File: src/rtl/spi_master_ctrl.sv
// SPI master sequencer: drives SCK/SS_n and issues load, shift, sample and
// write-back strobes to an external shift register for one DWIDTH-bit transfer.
module spi_master_ctrl #(
  parameter int DWIDTH    = 8,
  parameter int DIV_WIDTH = 8
) (
  input  logic                 clk,
  input  logic                 rst,
  input  logic                 start,
  input  logic                 cpol,
  input  logic                 cpha,
  input  logic [DIV_WIDTH-1:0] clk_div,
  input  logic                 spif_clr,
  output logic                 SCK,
  output logic                 SS_n,
  output logic                 busy,
  output logic                 shifter_en,
  output logic                 Shift_en,
  output logic                 Sample_en,
  output logic                 SPDR_rd_en,
  output logic                 SPDR_wr_en,
  output logic                 SPIF
);

  localparam int EW = $clog2(2*DWIDTH+1);
  localparam logic [EW-1:0] LAST_EDGE = EW'(2*DWIDTH);

  typedef enum logic [2:0] {IDLE, LOAD, LEAD, XFER, TAIL, DONE} state_t;

  state_t               state;
  logic                 cpol_r, cpha_r;
  logic [DIV_WIDTH-1:0] div_r;
  logic [DIV_WIDTH-1:0] div_cnt;
  logic [EW-1:0]        edge_cnt;

  logic          tc;
  logic [EW-1:0] next_edge;
  logic          leading;
  logic          edge_shift;
  logic          edge_sample;

  // Counter stops at div_r, so div_r = all-ones never wraps the counter.
  assign tc        = (div_cnt == div_r);
  assign next_edge = edge_cnt + 1'b1;
  assign leading   = next_edge[0];

  // Odd edges lead; with cpha=0 the final trailing edge carries no shift
  // because the MSB was already presented during LEAD.
  assign edge_shift  = cpha_r ? leading : (!leading && (next_edge != LAST_EDGE));
  assign edge_sample = cpha_r ? !leading : leading;

  always_ff @(posedge clk) begin
    if (rst) begin
      state      <= IDLE;
      SCK        <= 1'b0;
      SS_n       <= 1'b1;
      busy       <= 1'b0;
      shifter_en <= 1'b0;
      Shift_en   <= 1'b0;
      Sample_en  <= 1'b0;
      SPDR_rd_en <= 1'b0;
      SPDR_wr_en <= 1'b0;
      SPIF       <= 1'b0;
      cpol_r     <= 1'b0;
      cpha_r     <= 1'b0;
      div_r      <= '0;
      div_cnt    <= '0;
      edge_cnt   <= '0;
    end else begin
      shifter_en <= 1'b0;
      Shift_en   <= 1'b0;
      Sample_en  <= 1'b0;
      SPDR_rd_en <= 1'b0;
      SPDR_wr_en <= 1'b0;
      if (spif_clr) SPIF <= 1'b0;

      case (state)
        IDLE: begin
          SCK      <= cpol;
          SS_n     <= 1'b1;
          busy     <= 1'b0;
          div_cnt  <= '0;
          edge_cnt <= '0;
          if (start) begin
            cpol_r     <= cpol;
            cpha_r     <= cpha;
            div_r      <= clk_div;
            state      <= LOAD;
            SPDR_rd_en <= 1'b1;
            busy       <= 1'b1;
            SS_n       <= 1'b0;
          end
        end

        LOAD: begin
          state <= LEAD;
          if (!cpha_r) begin
            Shift_en   <= 1'b1;
            shifter_en <= 1'b1;
          end
        end

        // LEAD is the half-period before edge 1; both share the edge generator.
        LEAD, XFER: begin
          if (tc) begin
            div_cnt <= '0;
            if (state == XFER && edge_cnt == LAST_EDGE) begin
              state <= TAIL;
            end else begin
              state      <= XFER;
              edge_cnt   <= next_edge;
              SCK        <= ~SCK;
              Shift_en   <= edge_shift;
              shifter_en <= edge_shift;
              Sample_en  <= edge_sample;
            end
          end else begin
            div_cnt <= div_cnt + 1'b1;
          end
        end

        TAIL: begin
          if (tc) begin
            div_cnt    <= '0;
            state      <= DONE;
            SPDR_wr_en <= 1'b1;
          end else begin
            div_cnt <= div_cnt + 1'b1;
          end
        end

        DONE: begin
          state <= IDLE;
          busy  <= 1'b0;
          SS_n  <= 1'b1;
          SCK   <= cpol;
          SPIF  <= 1'b1;
        end

        default: state <= IDLE;
      endcase
    end
  end

endmodule

File: config.mk
export PLATFORM = asap7
export DESIGN_NAME = spi_master_ctrl
export DESIGN_NICKNAME = d
export VERILOG_FILES = /design/src/rtl/spi_master_ctrl.sv
export SDC_FILE = /design/constraint.sdc
export NUM_CORES = 1
export LEC_CHECK = 0
export ABC_AREA = 0
export BUFFER_PORTS_ARGS = -buffer_cell BUFx2_ASAP7_75t_R
export CAP_MARGIN = 20
export CORE_MARGIN = 2.5
export CORE_UTILIZATION = 49
export CORNER = BC
export CTS_BUF_LIST = BUFx16f_ASAP7_75t_R
export DETAILED_ROUTE_END_ITERATION = 8
export PLACE_DENSITY = 0.7
export SYNTH_ARGS = -nofsm -noshare
export SYNTH_HDL_FRONTEND = slang
export SYNTH_SLANG_ARGS = --single-unit
File: constraint.sdc
# times in ps, capacitances in fF
create_clock -name clk -period 490 [get_ports clk]
set_input_delay 49 -clock clk [delete_from_list [all_inputs] [get_ports clk]]
set_output_delay 49 -clock clk [all_outputs]
set_load 2 [all_outputs]
File: asap7_excerpts/config.mk
# Excerpt of asap7/config.mk
# A value set with ?= is a default, which the design's own settings replace.
export DONT_USE_CELLS          = *x1p*_ASAP7* *xp*_ASAP7*
export DONT_USE_CELLS          += SDF* ICG*
export PLACE_DENSITY ?= 0.60
export MIN_ROUTING_LAYER       ?= M2
export MIN_CLK_ROUTING_LAYER   ?= M4
export MAX_ROUTING_LAYER       ?= M7
File: asap7_excerpts/tech.lef
# Excerpt of asap7/lef/asap7_tech_1x_201209.lef
LAYER M2
  TYPE ROUTING ;
  DIRECTION HORIZONTAL ;
  WIDTH 0.018 ;
  PITCH 0.045 0.036 ;
END M2
LAYER M3
  TYPE ROUTING ;
  DIRECTION VERTICAL ;
  PITCH 0.036 ;
  WIDTH 0.018 ;
END M3
LAYER M4
  TYPE ROUTING ;
  DIRECTION HORIZONTAL ;
  PITCH 0.048 ;
  WIDTH 0.024 ;
END M4
LAYER M5
  TYPE ROUTING ;
  DIRECTION VERTICAL ;
  PITCH 0.048 ;
  WIDTH 0.024 ;
END M5
LAYER M6
  TYPE ROUTING ;
  DIRECTION HORIZONTAL ;
  PITCH 0.064 ;
  WIDTH 0.032 ;
END M6
LAYER M7
  TYPE ROUTING ;
  DIRECTION VERTICAL ;
  PITCH 0.064 ;
  WIDTH 0.032 ;
  TYPE ROUTING ;
  DIRECTION VERTICAL ;
END M7
# Excerpt of asap7/lef/asap7sc7p5t_28_R_1x_220121a.lef
SITE asap7sc7p5t
  CLASS CORE ;
  SIZE 0.054 BY 0.270 ;
END asap7sc7p5t
File: asap7_excerpts/setRC.tcl
# Excerpt of asap7/setRC.tcl
# kohm/um and fF/um, for estimates until the routed wires are extracted.
set_layer_rc -layer M2 -resistance 4.62311E-02 -capacitance 1.84542E-01
set_layer_rc -layer M3 -resistance 3.63251E-02 -capacitance 1.53955E-01
set_layer_rc -layer M4 -resistance 2.03083E-02 -capacitance 1.89434E-01
set_layer_rc -layer M5 -resistance 1.93005E-02 -capacitance 1.71593E-01
set_layer_rc -layer M6 -resistance 1.18619E-02 -capacitance 1.76146E-01
set_layer_rc -layer M7 -resistance 1.25311E-02 -capacitance 1.47030E-01
set_wire_rc -signal -resistance 3.23151E-02 -capacitance 1.73323E-01
set_wire_rc -clock -resistance 5.13971E-02 -capacitance 1.44549E-01
File: asap7_excerpts/cells.lib
/* Excerpt of the cell library that the flow read, with its values unchanged. It holds, for a
   selection of cell families, the type with the most instances after synthesis of run 1. Some cells
   of the worst setup path after synthesis of run 1 are included. Some of that path's arcs have
   their delay table, in full. Of an arc's conditions, only those that set its delay on the path are
   kept. Further tables are examples, with their first few index points only. Units and nominal
   conditions, the same in each file, are given once. Everything else is left out. */
/* asap7/lib/NLDM/asap7sc7p5t_INVBUF_RVT_FF_nldm_220122.lib.gz */
library (asap7sc7p5t_INVBUF_RVT_FF_nldm_211120) {
  delay_model : table_lookup;
  capacitive_load_unit (1,ff);
  leakage_power_unit : "1pW";
  time_unit : "1ps";
  voltage_unit : "1V";
  nom_temperature : 0;
  nom_voltage : 0.77;
  operating_conditions (PVT_0P77V_0C) {
    process : 1;
    temperature : 0;
    voltage : 0.77;
  }
  lu_table_template (delay_template_7x7_x1) {
    variable_1 : input_net_transition;
    variable_2 : total_output_net_capacitance;
  }
  cell (BUFx2_ASAP7_75t_R) {
    area : 0.0729;
    pin (Y) {
      direction : output;
      function : "A";
      timing () {
        related_pin : "A";
        timing_sense : positive_unate;
        timing_type : combinational;
        cell_fall (delay_template_7x7_x1) {
          index_1 ("5, 10, 20, 40, 80, 160, 320");
          index_2 ("1.44, 2.88, 5.76, 11.52, 23.04, 46.08, 92.16");
          values ( \
            "13.3951, 15.6055, 19.421, 26.363, 39.8217, 66.6058, 120.096", \
            "15.033, 17.2451, 21.0313, 27.9712, 41.4448, 68.2199, 121.71", \
            "18.1586, 20.3794, 24.1683, 31.066, 44.5322, 71.325, 124.821", \
            "22.9131, 25.2633, 29.1814, 36.1697, 49.6531, 76.4239, 129.922", \
            "29.5341, 32.0679, 36.0939, 43.2757, 56.7233, 83.4518, 136.725", \
            "38.7051, 41.5085, 45.8997, 53.2235, 66.7106, 93.3994, 146.873", \
            "51.8613, 55.0698, 59.9474, 67.7138, 81.4166, 108.192, 161.789" \
          );
        }
      }
    }
    pin (A) {
      direction : input;
      capacitance : 0.577042;
    }
  }
  cell (INVx1_ASAP7_75t_R) {
    area : 0.04374;
    leakage_power () {
      value : 32.6162;
    }
    pin (Y) {
      direction : output;
      function : "!A";
    }
    pin (A) {
      direction : input;
      capacitance : 0.683716;
    }
  }
}
/* asap7/lib/NLDM/asap7sc7p5t_OA_RVT_FF_nldm_211120.lib.gz */
library (asap7sc7p5t_OA_RVT_FF_nldm_211120) {
  lu_table_template (delay_template_7x7_x1) {
    variable_1 : input_net_transition;
    variable_2 : total_output_net_capacitance;
  }
  cell (OA211x2_ASAP7_75t_R) {
    area : 0.11664;
    leakage_power () {
      value : 109.87;
    }
    pin (Y) {
      direction : output;
      function : "(A1 * B * C) + (A2 * B * C)";
      timing () {
        related_pin : "B";
        timing_sense : positive_unate;
        timing_type : combinational;
        when : "(A1 * A2 * C)";
        cell_fall (delay_template_7x7_x1) {
          index_1 ("5, 10, 20, 40, 80, 160, 320");
          index_2 ("1.44, 2.88, 5.76, 11.52, 23.04, 46.08, 92.16");
          values ( \
            "25.5709, 28.4498, 33.0229, 40.6906, 54.6497, 81.6411, 135.344", \
            "27.1545, 30.0301, 34.6137, 42.2793, 56.2518, 83.2508, 136.919", \
            "30.2822, 33.1619, 37.7473, 45.4664, 59.4371, 86.4662, 140.152", \
            "37.2423, 40.0897, 44.6696, 52.339, 66.1468, 93.1346, 146.809", \
            "48.6831, 51.7503, 56.5542, 64.3494, 78.3568, 105.297, 158.872", \
            "65.2794, 68.6959, 73.9071, 82.1731, 96.3258, 123.216, 176.919", \
            "90.0987, 93.9446, 99.7867, 108.586, 123.282, 150.49, 204.032" \
          );
        }
      }
    }
    pin (A1) {
      direction : input;
      capacitance : 0.541166;
    }
    pin (A2) {
      direction : input;
      capacitance : 0.570419;
    }
    pin (B) {
      direction : input;
      capacitance : 0.437017;
    }
    pin (C) {
      direction : input;
      capacitance : 0.447261;
    }
  }
}
/* asap7/lib/NLDM/asap7sc7p5t_SIMPLE_RVT_FF_nldm_211120.lib.gz */
library (asap7sc7p5t_SIMPLE_RVT_FF_nldm_250407) {
  lu_table_template (delay_template_7x7) {
    variable_1 : input_net_transition;
    variable_2 : total_output_net_capacitance;
  }
  cell (NAND2x1_ASAP7_75t_R) {
    area : 0.08748;
    cell_leakage_power : 73.0228;
    leakage_power () {
      value : 73.0228;
    }
    pin (Y) {
      direction : output;
      function : "(!A) + (!B)";
    }
    pin (A) {
      direction : input;
      capacitance : 1.07898;
    }
    pin (B) {
      direction : input;
      capacitance : 1.08055;
    }
  }
  cell (XOR2x2_ASAP7_75t_R) {
    area : 0.16038;
    pin (Y) {
      direction : output;
      function : "(A * !B) + (!A * B)";
      timing () {
        related_pin : "A";
        timing_sense : non_unate;
        timing_type : combinational;
        cell_fall (delay_template_7x7) {
          index_1 ("5, 10, 20, 40, 80, 160, 320");
          index_2 ("1.44, 2.88, 5.76, 11.52, 23.04, 46.08, 92.16");
          values ( \
            "18.7489, 21.3266, 25.5636, 32.9249, 46.6309, 73.4954, 126.992", \
            "20.2846, 22.86, 27.0952, 34.4645, 48.1726, 75.0396, 128.57", \
            "23.4707, 26.0325, 30.2648, 37.6291, 51.3328, 78.2185, 131.709", \
            "28.8609, 31.5017, 35.8033, 43.1942, 56.9436, 83.8125, 137.337", \
            "36.4853, 39.239, 43.6695, 51.2201, 65.0607, 91.9903, 145.508", \
            "47.3014, 50.3441, 55.0196, 62.7482, 76.6215, 103.519, 157.153", \
            "63.3813, 66.7317, 71.8856, 79.9796, 93.9777, 120.892, 174.429" \
          );
        }
      }
    }
    pin (A) {
      direction : input;
      capacitance : 0.995826;
    }
    pin (B) {
      direction : input;
      capacitance : 1.08174;
    }
  }
}
/* asap7/lib/NLDM/asap7sc7p5t_SEQ_RVT_FF_nldm_220123.lib */
library (asap7sc7p5t_SEQ_RVT_FF_nldm_220123) {
  power_lut_template (passive_power_template_7x1) {
    variable_1 : input_transition_time;
  }
  cell (DFFHQNx1_ASAP7_75t_R) {
    area : 0.2916;
    leakage_power () {
      value : 150.698;
    }
    pin (QN) {
      direction : output;
      function : "IQN";
    }
    pin (CLK) {
      direction : input;
      capacitance : 0.52201;
      internal_power () {
        when : "(!D * !QN)";
        fall_power (passive_power_template_7x1) {
          index_1 ("5, 10");
          values ( \
            "0.729938, 0.724046" \
          );
        }
      }
    }
    pin (D) {
      direction : input;
      capacitance : 0.62135;
    }
    ff (IQN,IQNN) {
      clocked_on : "CLK";
      next_state : "!D";
    }
  }
}
## Use of the excerpt's cells after synthesis of run 1

Cells by type:

| library cell | number | total area (um2) |
|---|---|---|
| DFFHQNx1 | 33 | 9.623 |
| INVx1 | 20 | 0.875 |
| NAND2x1 | 19 | 1.662 |
| OA211x2 | 16 | 1.866 |
| XOR2x2 | 9 | 1.443 |
| BUFx2 | 9 | 0.656 |
| other types (23) | 91 | 9.798 |
| total | 197 | 25.923 |

## Slew, load and delay along the worst setup path after synthesis of run 1

Ideal clock, no wire load.

- Path type: reg2reg
- Launch clock arrival: 0.0 ps

Arcs:

| library cell | timing arc | edge in and out | input slew (ps) | load capacitance (fF) | cell delay (ps) | arrival at the output (ps) |
|---|---|---|---|---|---|---|
| DFFHQNx1 | CLK->QN | rise->rise | 0.0 | 3.22 | 42.1 | 42.1 |
| XOR2x2 | A->Y | rise->fall | 27.8 | 0.63 | 24.1 | 66.2 |
| OR4x1 | D->Y | fall->fall | 6.9 | 0.58 | 25.2 | 91.4 |
| BUFx2 | A->Y | fall->fall | 9.2 | 6.12 | 21.2 | 112.6 |
| OR4x1 | C->Y | fall->fall | 18.1 | 0.43 | 26.2 | 138.8 |
| OA211x2 | B->Y | fall->fall | 8.4 | 1.33 | 26.4 | 165.2 |
| BUFx6f | A->Y | fall->fall | 11.0 | 5.85 | 15.3 | 180.5 |
| AND2x4 | A->Y | fall->fall | 8.4 | 0.62 | 13.7 | 194.2 |

- Data arrival time: 194.2 ps
- Data required time: 484.8 ps
- Setup slack: 290.5 ps

==> results of run 1 <==
-- flip-flops by register name, indices dropped and copies added, names as in the netlist --
signal / cells
cpha_r: 1
div_r: 8
SS_n: 1
SPDR_wr_en: 1
Sample_en: 1
SPDR_rd_en: 1
SCK: 1
Shift_en: 1
SPIF: 1
busy: 1
state: 3
div_cnt: 8
edge_cnt: 5
-- metal layers --
metal,wire [um],up-vias,GRT usage,share of wire
M1,-,698,-,-
M2,194,867,0.0892,0.42
M3,205,92,0.0705,0.44
M4,45,21,0.0196,0.098
M5,15,0,0.0138,0.033
M6,0,0,0,0
M7,0,-,0,0
-- power groups by stage --
stage	combinational (W)	sequential [W]	clock (W)
2_1_floorplan	0.0000537	0.000118	0
3_3_place_gp	0.0000525	0.000121	0
3_5_place_dp	0.0000531	0.000121	0
4_1_cts	0.0000533	0.000119	0.000139
5_1_grt	0.0000557	0.000120	0.000142
6_report	0.0000531	0.000119	0.000137
-- cells in the final DEF (no fill, tap or decap), types with 2 or more instances in the layout --
cell type   n
AND2x2      5
AND2x4      2
AND3x1      6
AND3x2      6
AND4x1      3
AO21x1     10
BUFx16f     5
BUFx2      22
DFFHQNx1   33
INVx1      21
NAND2x1    19
NOR2x1      8
OA211x2    16
OA21x2      8
OA31x2      3
OAI21x1     6
OR2x2       3
OR3x1       8
OR4x1       9
XNOR2x2     2
XOR2x2      9
-- worst min-delay path by stage --
stage	slack, ps	from	to	depth (start not counted)
2_1_floorplan	45	rst	SPIF	1
3_3_place_gp	48	SCK	SCK	2
3_5_place_dp	49	SCK	SCK	2
4_1_cts	32	rst	SPIF	2
5_1_grt	31	rst	SPIF	2
6_report	31	rst	SPIF	2
-- cell type report --
cell class                      instances  area (um^2)
Timing Repair Buffer                   22         1.60
Multi-Input combinational cell        129         14.0
Fill cell                             258         21.1
Tap cell                               52         1.52
Clock buffer                            5         1.60
Inverter                               20        0.875
Sequential cell                        33         9.62
Clock inverter                          2        0.102
-- through the flow --
| stage | setup slack [ps] | area, um^2 | std cells | hold slack [ps] | total power, W |
|---|---|---|---|---|---|
| floorplan | 291 | 25.9 | 197 | 45.3 | 0.000171 |
| global placement | 230 | 27.7 | 256 | 47.9 | 0.000174 |
| detailed placement | 224 | 27.7 | 256 | 48.7 | 0.000174 |
| CTS | 226 | 29.4 | 263 | 32.0 | 0.000311 |
| global route | 215 | 29.4 | 263 | 31.3 | 0.000317 |
| finish | 223 | 29.4 | 263 | 31.4 | 0.000310 |
-- logic make-up (layout without fill, tap and decap cells) --
group	after synthesis	after routing
AND/OR/NAND/NOR	70	70
AO/OA/AOI/OAI	47	47
buffers and inverters	35	49
flip-flops	33	33
XOR/XNOR	12	12
-- worst max-delay path, stage by stage, from the launching register on --
cell      delay [ps]
DFFHQNx1          75
INVx1             51
OR3x1             77
NAND2x1           20
OA211x2           22
==> impl_metrics.tcl, run 1 <==
set metrics [dict create \
    status "completed" \
    cts_tree "built" \
    holdBufCountCts 0 \
    rsz0062_at_grt "no" \
    crit_path_end_kind "flop" \
    worst_slew_pin_slew_ps 131 \
    synth_common_cells "DFFHQNx1, INVx1, NAND2x1, OA211x2, AO21x1" \
    detail_route.wl_per_cell_um 1.75 \
    dieWidth_um 12.3 \
    p_comb_frac 0.172 \
    synthSimpleGateAreaFrac 0.252 \
    r2r-end "cpha_r" \
    synth-async-reset-ratio 0 \
    overflow 0 \
    rows 26 \
    synthesis.area_um2 25.9 \
    gp_congestion 0.522 \
    ys_ff_latch 33 \
    io_pins 23 \
    p_switching_w 0.0000770 \
    p_leak_nw 18.6 \
    clkSinkCount 33 \
    synth_comb_area_leader "simple AND/OR/NAND/NOR gates" \
    p_int_w 0.000233 \
    drt-pass1-iter-count 3 \
    drt_iter0_drc 26 \
    rrSetupSlack_ps 223 \
    path_clk_slew_ps 9 \
    fin_skew_ps 3.07 \
    power_frac_clock 0.444 \
    drcViolationCount 0 \
    cts_setup_buffers 0 \
    port_buffers 22 \
    cap_violations 0 \
    grt_pass1_vias 1637 \
    die_y_um 12.3 \
    crit_arrival_ps 287 \
    dpl.hpwl_um 345 \
    cts_resized 0 \
    syn_to_final_growth_pct 13.3 \
    route.vias.total 1678 \
    cts_buffers 5 \
    nets 225 \
    cp-startpoint "state[2]" \
    power_density_mw_per_mm2 10500 \
    yosysWarnings 1 \
    grt_max_degree 23 \
    rr_startpoint "state[2]" \
    post-route-min-period_ps 267 \
    yosysUniqueCellTypes 29 \
    timing.final.crit_share 0.546 \
    start_kind "flop" \
    drt_wl_total_um 461 \
    peakVddDrop_mv 3.88 \
    syn_nets 211 \
    hold_viol_final 0 \
    clockBufferDepth 2 \
    avgSynthCellArea_um2 0.132 \
    initial_core_util 0.514 \
    yosysMostFrequentCell "DFFHQNx1" \
    die_area_um2 151 \
    hold_path_class "primary input to flop" \
    drive_above_1_share 0.393 \
    sw_frac_of_total 0.249 \
    synthXorXnorAreaFrac 0.0748 \
    n_antenna_cell 0 \
    synth_top_area_cell "DFFHQNx1" \
    final_util 0.582 \
    yosys-top-cells-area "DFFHQNx1, OA211x2, NAND2x1" \
    synth_flop_cell "DFFHQNx1" \
    grt_usage 0.0395 \
    synth_fa_ha_area_frac 0 \
    grt_pass1_wl_um 776 \
    crit_fanout 20 \
    avgViaCountPerCell 6.38 \
    synth.top_cell.area_share 0.371 \
    drv_slew 0 \
    rr_worst_depth 4 \
    seq_area_frac_synth 0.371 \
    core_area_um2 50.4 \
    cts_root_buf "BUFx16f" \
    insertion_delay_ps 32 \
    final_antenna_net_count 0 \
    critPathKind "flop to flop" \
    sequentialPowerShare 0.385 \
    setup_tns_ps 0 \
    h-tree-depth 2 \
    synthCells 197 \
    crit_end "cpha_r" \
    setup_viol 0 \
    relSlewSlack 0.592 \
    fmax_mhz 3740 \
    synth_compound_gate_area_share 0.215 \
    cp.required_ps 510 \
]
Power figures use the tool's default switching activity.
==> run 2, diff against run 1 <==
==> constraint.sdc (replaced) <==
# times in ps, capacitances in fF
create_clock -name clk -period 280 [get_ports clk]
set_input_delay 28 -clock clk [delete_from_list [all_inputs] [get_ports clk]]
set_output_delay 28 -clock clk [all_outputs]
set_load 2 [all_outputs]
==> run 2 against run 1 <==
  * Worst setup slack got worse by 160 ps
  * Cell area grew 0.45%
  * Sequential share of layout area decreased by 0.15 points
  * Non-clock buffer count rose by 2
  * Sequential power is 74% higher
  * Global-route usage is essentially flat
  * Critical path type unchanged
  * Largest cell class unchanged
  * Largest power group unchanged
==> impl_metrics.tcl, run 2 (synthesis gave the netlist of run 1 again) <==
set metrics [dict create \
    status "completed" \
    grt_max_degree 23 \
    worst_slew_pin_slew_ps 126 \
    cts_root_buf "BUFx16f" \
    layout_commonest_cell "DFFHQNx1" \
    reg_top3 "div_cnt (8), div_r (8), edge_cnt (5)" \
    drt_iter0_drc 79 \
    clkSinkCount 33 \
    hold_path_class "primary input to flop" \
    initial_core_util 0.514 \
    hold_viol_final 0 \
    crit_fanout 9 \
    drv_slew 0 \
    h-tree-depth 2 \
    p_int_w 0.000407 \
    power_frac_clock 0.440 \
    setup_viol 0 \
    syn_to_final_growth_pct 13.8 \
    cts_buffers 5 \
    relSlewSlack 0.606 \
    final_cell_mix "DFFHQNx1, BUFx2, INVx1" \
    rsz0062_at_grt "no" \
    cap_violations 0 \
    path_clk_slew_ps 7 \
    grt_pass1_wl_um 772 \
    crit_arrival_ps 240 \
    fmax_mhz 4570 \
    drive_above_1_share 0.401 \
    rows 26 \
    final_antenna_net_count 0 \
    n_antenna_cell 0 \
    io_pins 23 \
    die_y_um 12.3 \
    final_cell_area_um2 29.5 \
    gp_congestion 0.523 \
    overflow 0 \
    port_buffers 22 \
    peakVddDrop_mv 4.31 \
    final_util 0.585 \
    cts_tree "built" \
    core_area_um2 50.4 \
    cts_setup_buffers 0 \
    place_ws_ps 61.2 \
    holdBufCountCts 0 \
    die_area_um2 151 \
    dieWidth_um 12.3 \
    critPathKind "flop to flop" \
    place_area_um2 27.8 \
    dpl.hpwl_um 355 \
    cts_resized 0 \
    grt_pass1_vias 1615 \
    p_leak_nw 18.8 \
    whs_ps 11.4 \
    fin_skew_ps 2.06 \
    nets 227 \
    cp.required_ps 301 \
    insertion_delay_ps 31 \
    start_kind "flop" \
    setup_tns_ps 0 \
    p_comb_frac 0.177 \
    route.vias.total 1697 \
    crit_path_end_kind "flop" \
    fin_ws_ps 61.4 \
    avgViaCountPerCell 6.43 \
    power_density_mw_per_mm2 18300 \
    sw_frac_of_total 0.246 \
    drt_wl_total_um 471 \
    drcViolationCount 0 \
    post-route-min-period_ps 219 \
    p_switching_w 0.000133 \
    grt_usage 0.0391 \
    clockBufferDepth 2 \
    sequentialPowerShare 0.383 \
    timing.final.crit_share 0.781 \
    drt-pass1-iter-count 2 \
    detail_route.wl_per_cell_um 1.78 \
]
run 2: cell types whose count changed in the layout (fill, tap and decap cells not counted):
cell | previous run | this run
INVx1 | 21 | 20
BUFx3 | 0 | 2
run 2: routing by layer:
metal | up-vias | track usage | routed length, um
M2 | 892 | 0.0859 | 187
M5 | 0 | 0.0154 | 25
M6 | 0 | 0 | 0
M4 | 18 | 0.0204 | 46
M7 | - | 0 | 0
M3 | 86 | 0.0701 | 211
M1 | 701 | - | -
run 2: power by group through the flow:
stage          clock network, W  registers (W)  logic [W]
2_1_floorplan                 0       0.000206  0.0000939
3_3_place_gp                  0       0.000210  0.0000938
3_5_place_dp                  0       0.000210  0.0000952
4_1_cts                0.000239       0.000207  0.0000955
5_1_grt                0.000245       0.000207   0.000100
6_report               0.000237       0.000207  0.0000954
run 2: area by class of cell:
class	count	area (um^2)
multi-input cells	129	14.0
clock inverters	1	0.0583
fillers	271	20.9
flip-flops and latches	33	9.62
well taps	52	1.52
clock buffers	5	1.60
inverters	20	0.875
repair buffers	24	1.78
run 2: metrics by stage:
stage | instances | power (W)
2_1_floorplan | 197 | 0.000300
6_report | 264 | 0.000539
4_1_cts | 264 | 0.000541
5_1_grt | 264 | 0.000553
3_3_place_gp | 258 | 0.000304
3_5_place_dp | 258 | 0.000305
run 2: worst max-delay path: stages (launching register included):
cell and delay [ps]:
DFFHQNx1 59, NAND2x1 31, OA21x2 28, OR5x1 45, XOR2x2 30, AND2x4 13
run 2: final timing paths:
| kind | startpoint | end | slack, ps | cells past startpoint |
|---|---|---|---|---|
| worst min-delay path | rst | SPIF | 11 | 2 |
| worst min register to register | SPIF | SPIF | 49 | 2 |
| worst max register to register | state[0] | div_cnt[6] | 61 | 5 |
| worst max-delay path | state[0] | div_cnt[6] | 61 | 5 |
==> run 3, diff against run 2 <==
--- a/config.mk
+++ b/config.mk
@@ -13,7 +13,7 @@
 export CORNER = BC
 export CTS_BUF_LIST = BUFx16f_ASAP7_75t_R
 export DETAILED_ROUTE_END_ITERATION = 8
-export PLACE_DENSITY = 0.7
+export PLACE_DENSITY = 0.73
 export SYNTH_ARGS = -nofsm -noshare
 export SYNTH_HDL_FRONTEND = slang
 export SYNTH_SLANG_ARGS = --single-unit
==> constraint.sdc (replaced) <==
# times in ps, capacitances in fF
create_clock -name clk -period 200 [get_ports clk]
set_input_delay 20 -clock clk [delete_from_list [all_inputs] [get_ports clk]]
set_output_delay 20 -clock clk [all_outputs]
set_load 2 [all_outputs]
==> run 3 against run 2 <==
  * Clock power is 46% higher
  * First-iteration DRC count is 42% lower
  * Sequential power is 38% higher
  * Cell area is 6.5% higher
  * Register-to-register slack worse by 53 ps
  * Sequential cell count stayed put
  * Critical endpoint is now edge_cnt[0]
==> impl_metrics.tcl, run 3 (synthesis gave the netlist of run 1 again) <==
set metrics [dict create \
    rows 26 \
    critPathKind "flop to flop" \
    drt_iter0_drc 46 \
    syn_to_final_growth_pct 21.2 \
    setup_tns_ps 0 \
    p_switching_w 0.000198 \
    fin_ws_ps 8.50 \
    path_depth 6 \
    rr_worst_depth 6 \
    cts_tree "built" \
    cp-startpoint "div_r[3]" \
    crit_arrival_ps 217 \
    overflow 0 \
    initial_core_util 0.514 \
    route.m3.wl_um 197 \
    n_antenna_cell 0 \
    cap_violations 0 \
    drv_slew 0 \
    worst_slew_pin_slew_ps 47.6 \
    cp.required_ps 226 \
    insertion_delay_ps 32 \
    cts_setup_buffers 0 \
    final_util 0.623 \
    cts_resized 0 \
    timing.final.crit_share 0.957 \
    p_leak_nw 21.3 \
    place_ws_ps 8.64 \
    layout_commonest_cell "DFFHQNx1" \
    status "completed" \
    p_comb_frac 0.197 \
    die_area_um2 151 \
    clkSinkCount 33 \
    path_cells "XOR2x2 -> OR4x1 -> BUFx3 -> OA31x2 -> OA211x2 -> AO21x1" \
    crit_path_end_kind "flop" \
    post-route-min-period_ps 191 \
    grt_pass1_wl_um 764 \
    gp_congestion 0.498 \
    core_area_um2 50.4 \
    io_pins 23 \
    crit_end "edge_cnt[0]" \
    rsz0062_at_grt "no" \
    dieWidth_um 12.3 \
    rr_startpoint "div_r[3]" \
    crit_fanout 5 \
    relSlewSlack 0.851 \
    slowest_delay_ps 42 \
    crit_family "compound AO/OA/AOI/OAI gates" \
    route.vias.total 1765 \
    detail_route.wl_per_cell_um 1.62 \
    path_clk_slew_ps 9 \
    drt_wl_total_um 462 \
    p_int_w 0.000587 \
    clockBufferDepth 2 \
    hold_path_class "primary input to flop" \
    h-tree-depth 2 \
    power_frac_clock 0.439 \
    rrSetupSlack_ps 9 \
    dr_wl_m4_um 52 \
    drcViolationCount 0 \
    holdBufCountCts 0 \
    hold_viol_final 0 \
    finalPower_w 0.000785 \
    sequentialPowerShare 0.364 \
    final_cell_mix "DFFHQNx1, BUFx2, INVx1, BUFx3, NAND2x1" \
    drt-pass1-iter-count 2 \
    cts_root_buf "BUFx16f" \
    nets 247 \
    fmax_mhz 5220 \
    grt_max_degree 20 \
    grt_usage 0.0386 \
    die_y_um 12.3 \
    setup_viol 0 \
    critPathSlowestCell "DFFHQNx1" \
    avgViaCountPerCell 6.17 \
    crit_buf_inv 1 \
    r2r-end "edge_cnt[0]" \
    drive_above_1_share 0.453 \
    sw_frac_of_total 0.252 \
    port_buffers 22 \
    cts_buffers 5 \
    fin_skew_ps 2.37 \
    grt_pass1_vias 1644 \
    final_antenna_net_count 0 \
    dpl.hpwl_um 355 \
    reg_top3 "div_cnt (8), div_r (8), edge_cnt (5)" \
    power_density_mw_per_mm2 25000 \
    peakVddDrop_mv 8.94 \
    start_kind "flop" \
    wl_m2_um 195 \
]
run 3: changes by cell type in the layout (fill, tap and decap cells not counted), sizes merged:
cell	delta
BUF	+20
INV	+2
run 3: worst min path at each step:
stage                 end  slack, ps  from  cells after the start
3_5_place_dp   SPDR_rd_en         37   rst                      2
4_1_cts              SPIF          4   rst                      2
5_1_grt              SPIF          6   rst                      2
3_3_place_gp         SPIF         37   rst                      2
2_1_floorplan        SPIF         16   rst                      1
6_report             SPIF          5   rst                      2
run 3: final cells by class:
class / instances / area, um^2
timing repair buffer: 44 / 3.59
clock inverter: 3 / 0.175
multi-input combinational: 129 / 14.0
inverter: 20 / 0.875
sequential: 33 / 9.62
fill: 269 / 19.0
clock buffer: 5 / 1.60
tap: 52 / 1.52
run 3: per-stage QoR:
stage / cell area (um^2) / instances / hold slack [ps]
floorplan: 25.9 / 197 / 16.3
global placement: 29.6 / 278 / 37.0
detailed placement: 29.6 / 278 / 37.4
CTS: 31.4 / 286 / 3.94
global route: 31.4 / 286 / 5.86
finish: 31.4 / 286 / 5.08
run 3: power groups by stage:
stage,combinational (W),clock [W],sequential (W)
after global routing,0.000162,0.000356,0.000286
after CTS,0.000155,0.000347,0.000286
final,0.000154,0.000345,0.000286
after detailed placement,0.000154,0,0.000291
after global placement,0.000154,0,0.000291
after floorplan,0.000131,0,0.000289
run 3: metal layers:
metal | up-vias | part of all wire | global-route usage
M2 | 927 | 0.42 | 0.0899
M5 | 0 | 0.035 | 0.0130
M1 | 743 | - | -
M3 | 81 | 0.43 | 0.0653
M7 | - | 0 | 0
M6 | 0 | 0 | 0
M4 | 14 | 0.11 | 0.0214
run 3: worst reg2reg max path: stages (launching register included):
cell and delay (ps):
DFFHQNx1 42, XOR2x2 22, OR4x1 36, BUFx3 22, OA31x2 23, OA211x2 25
AO21x1 16
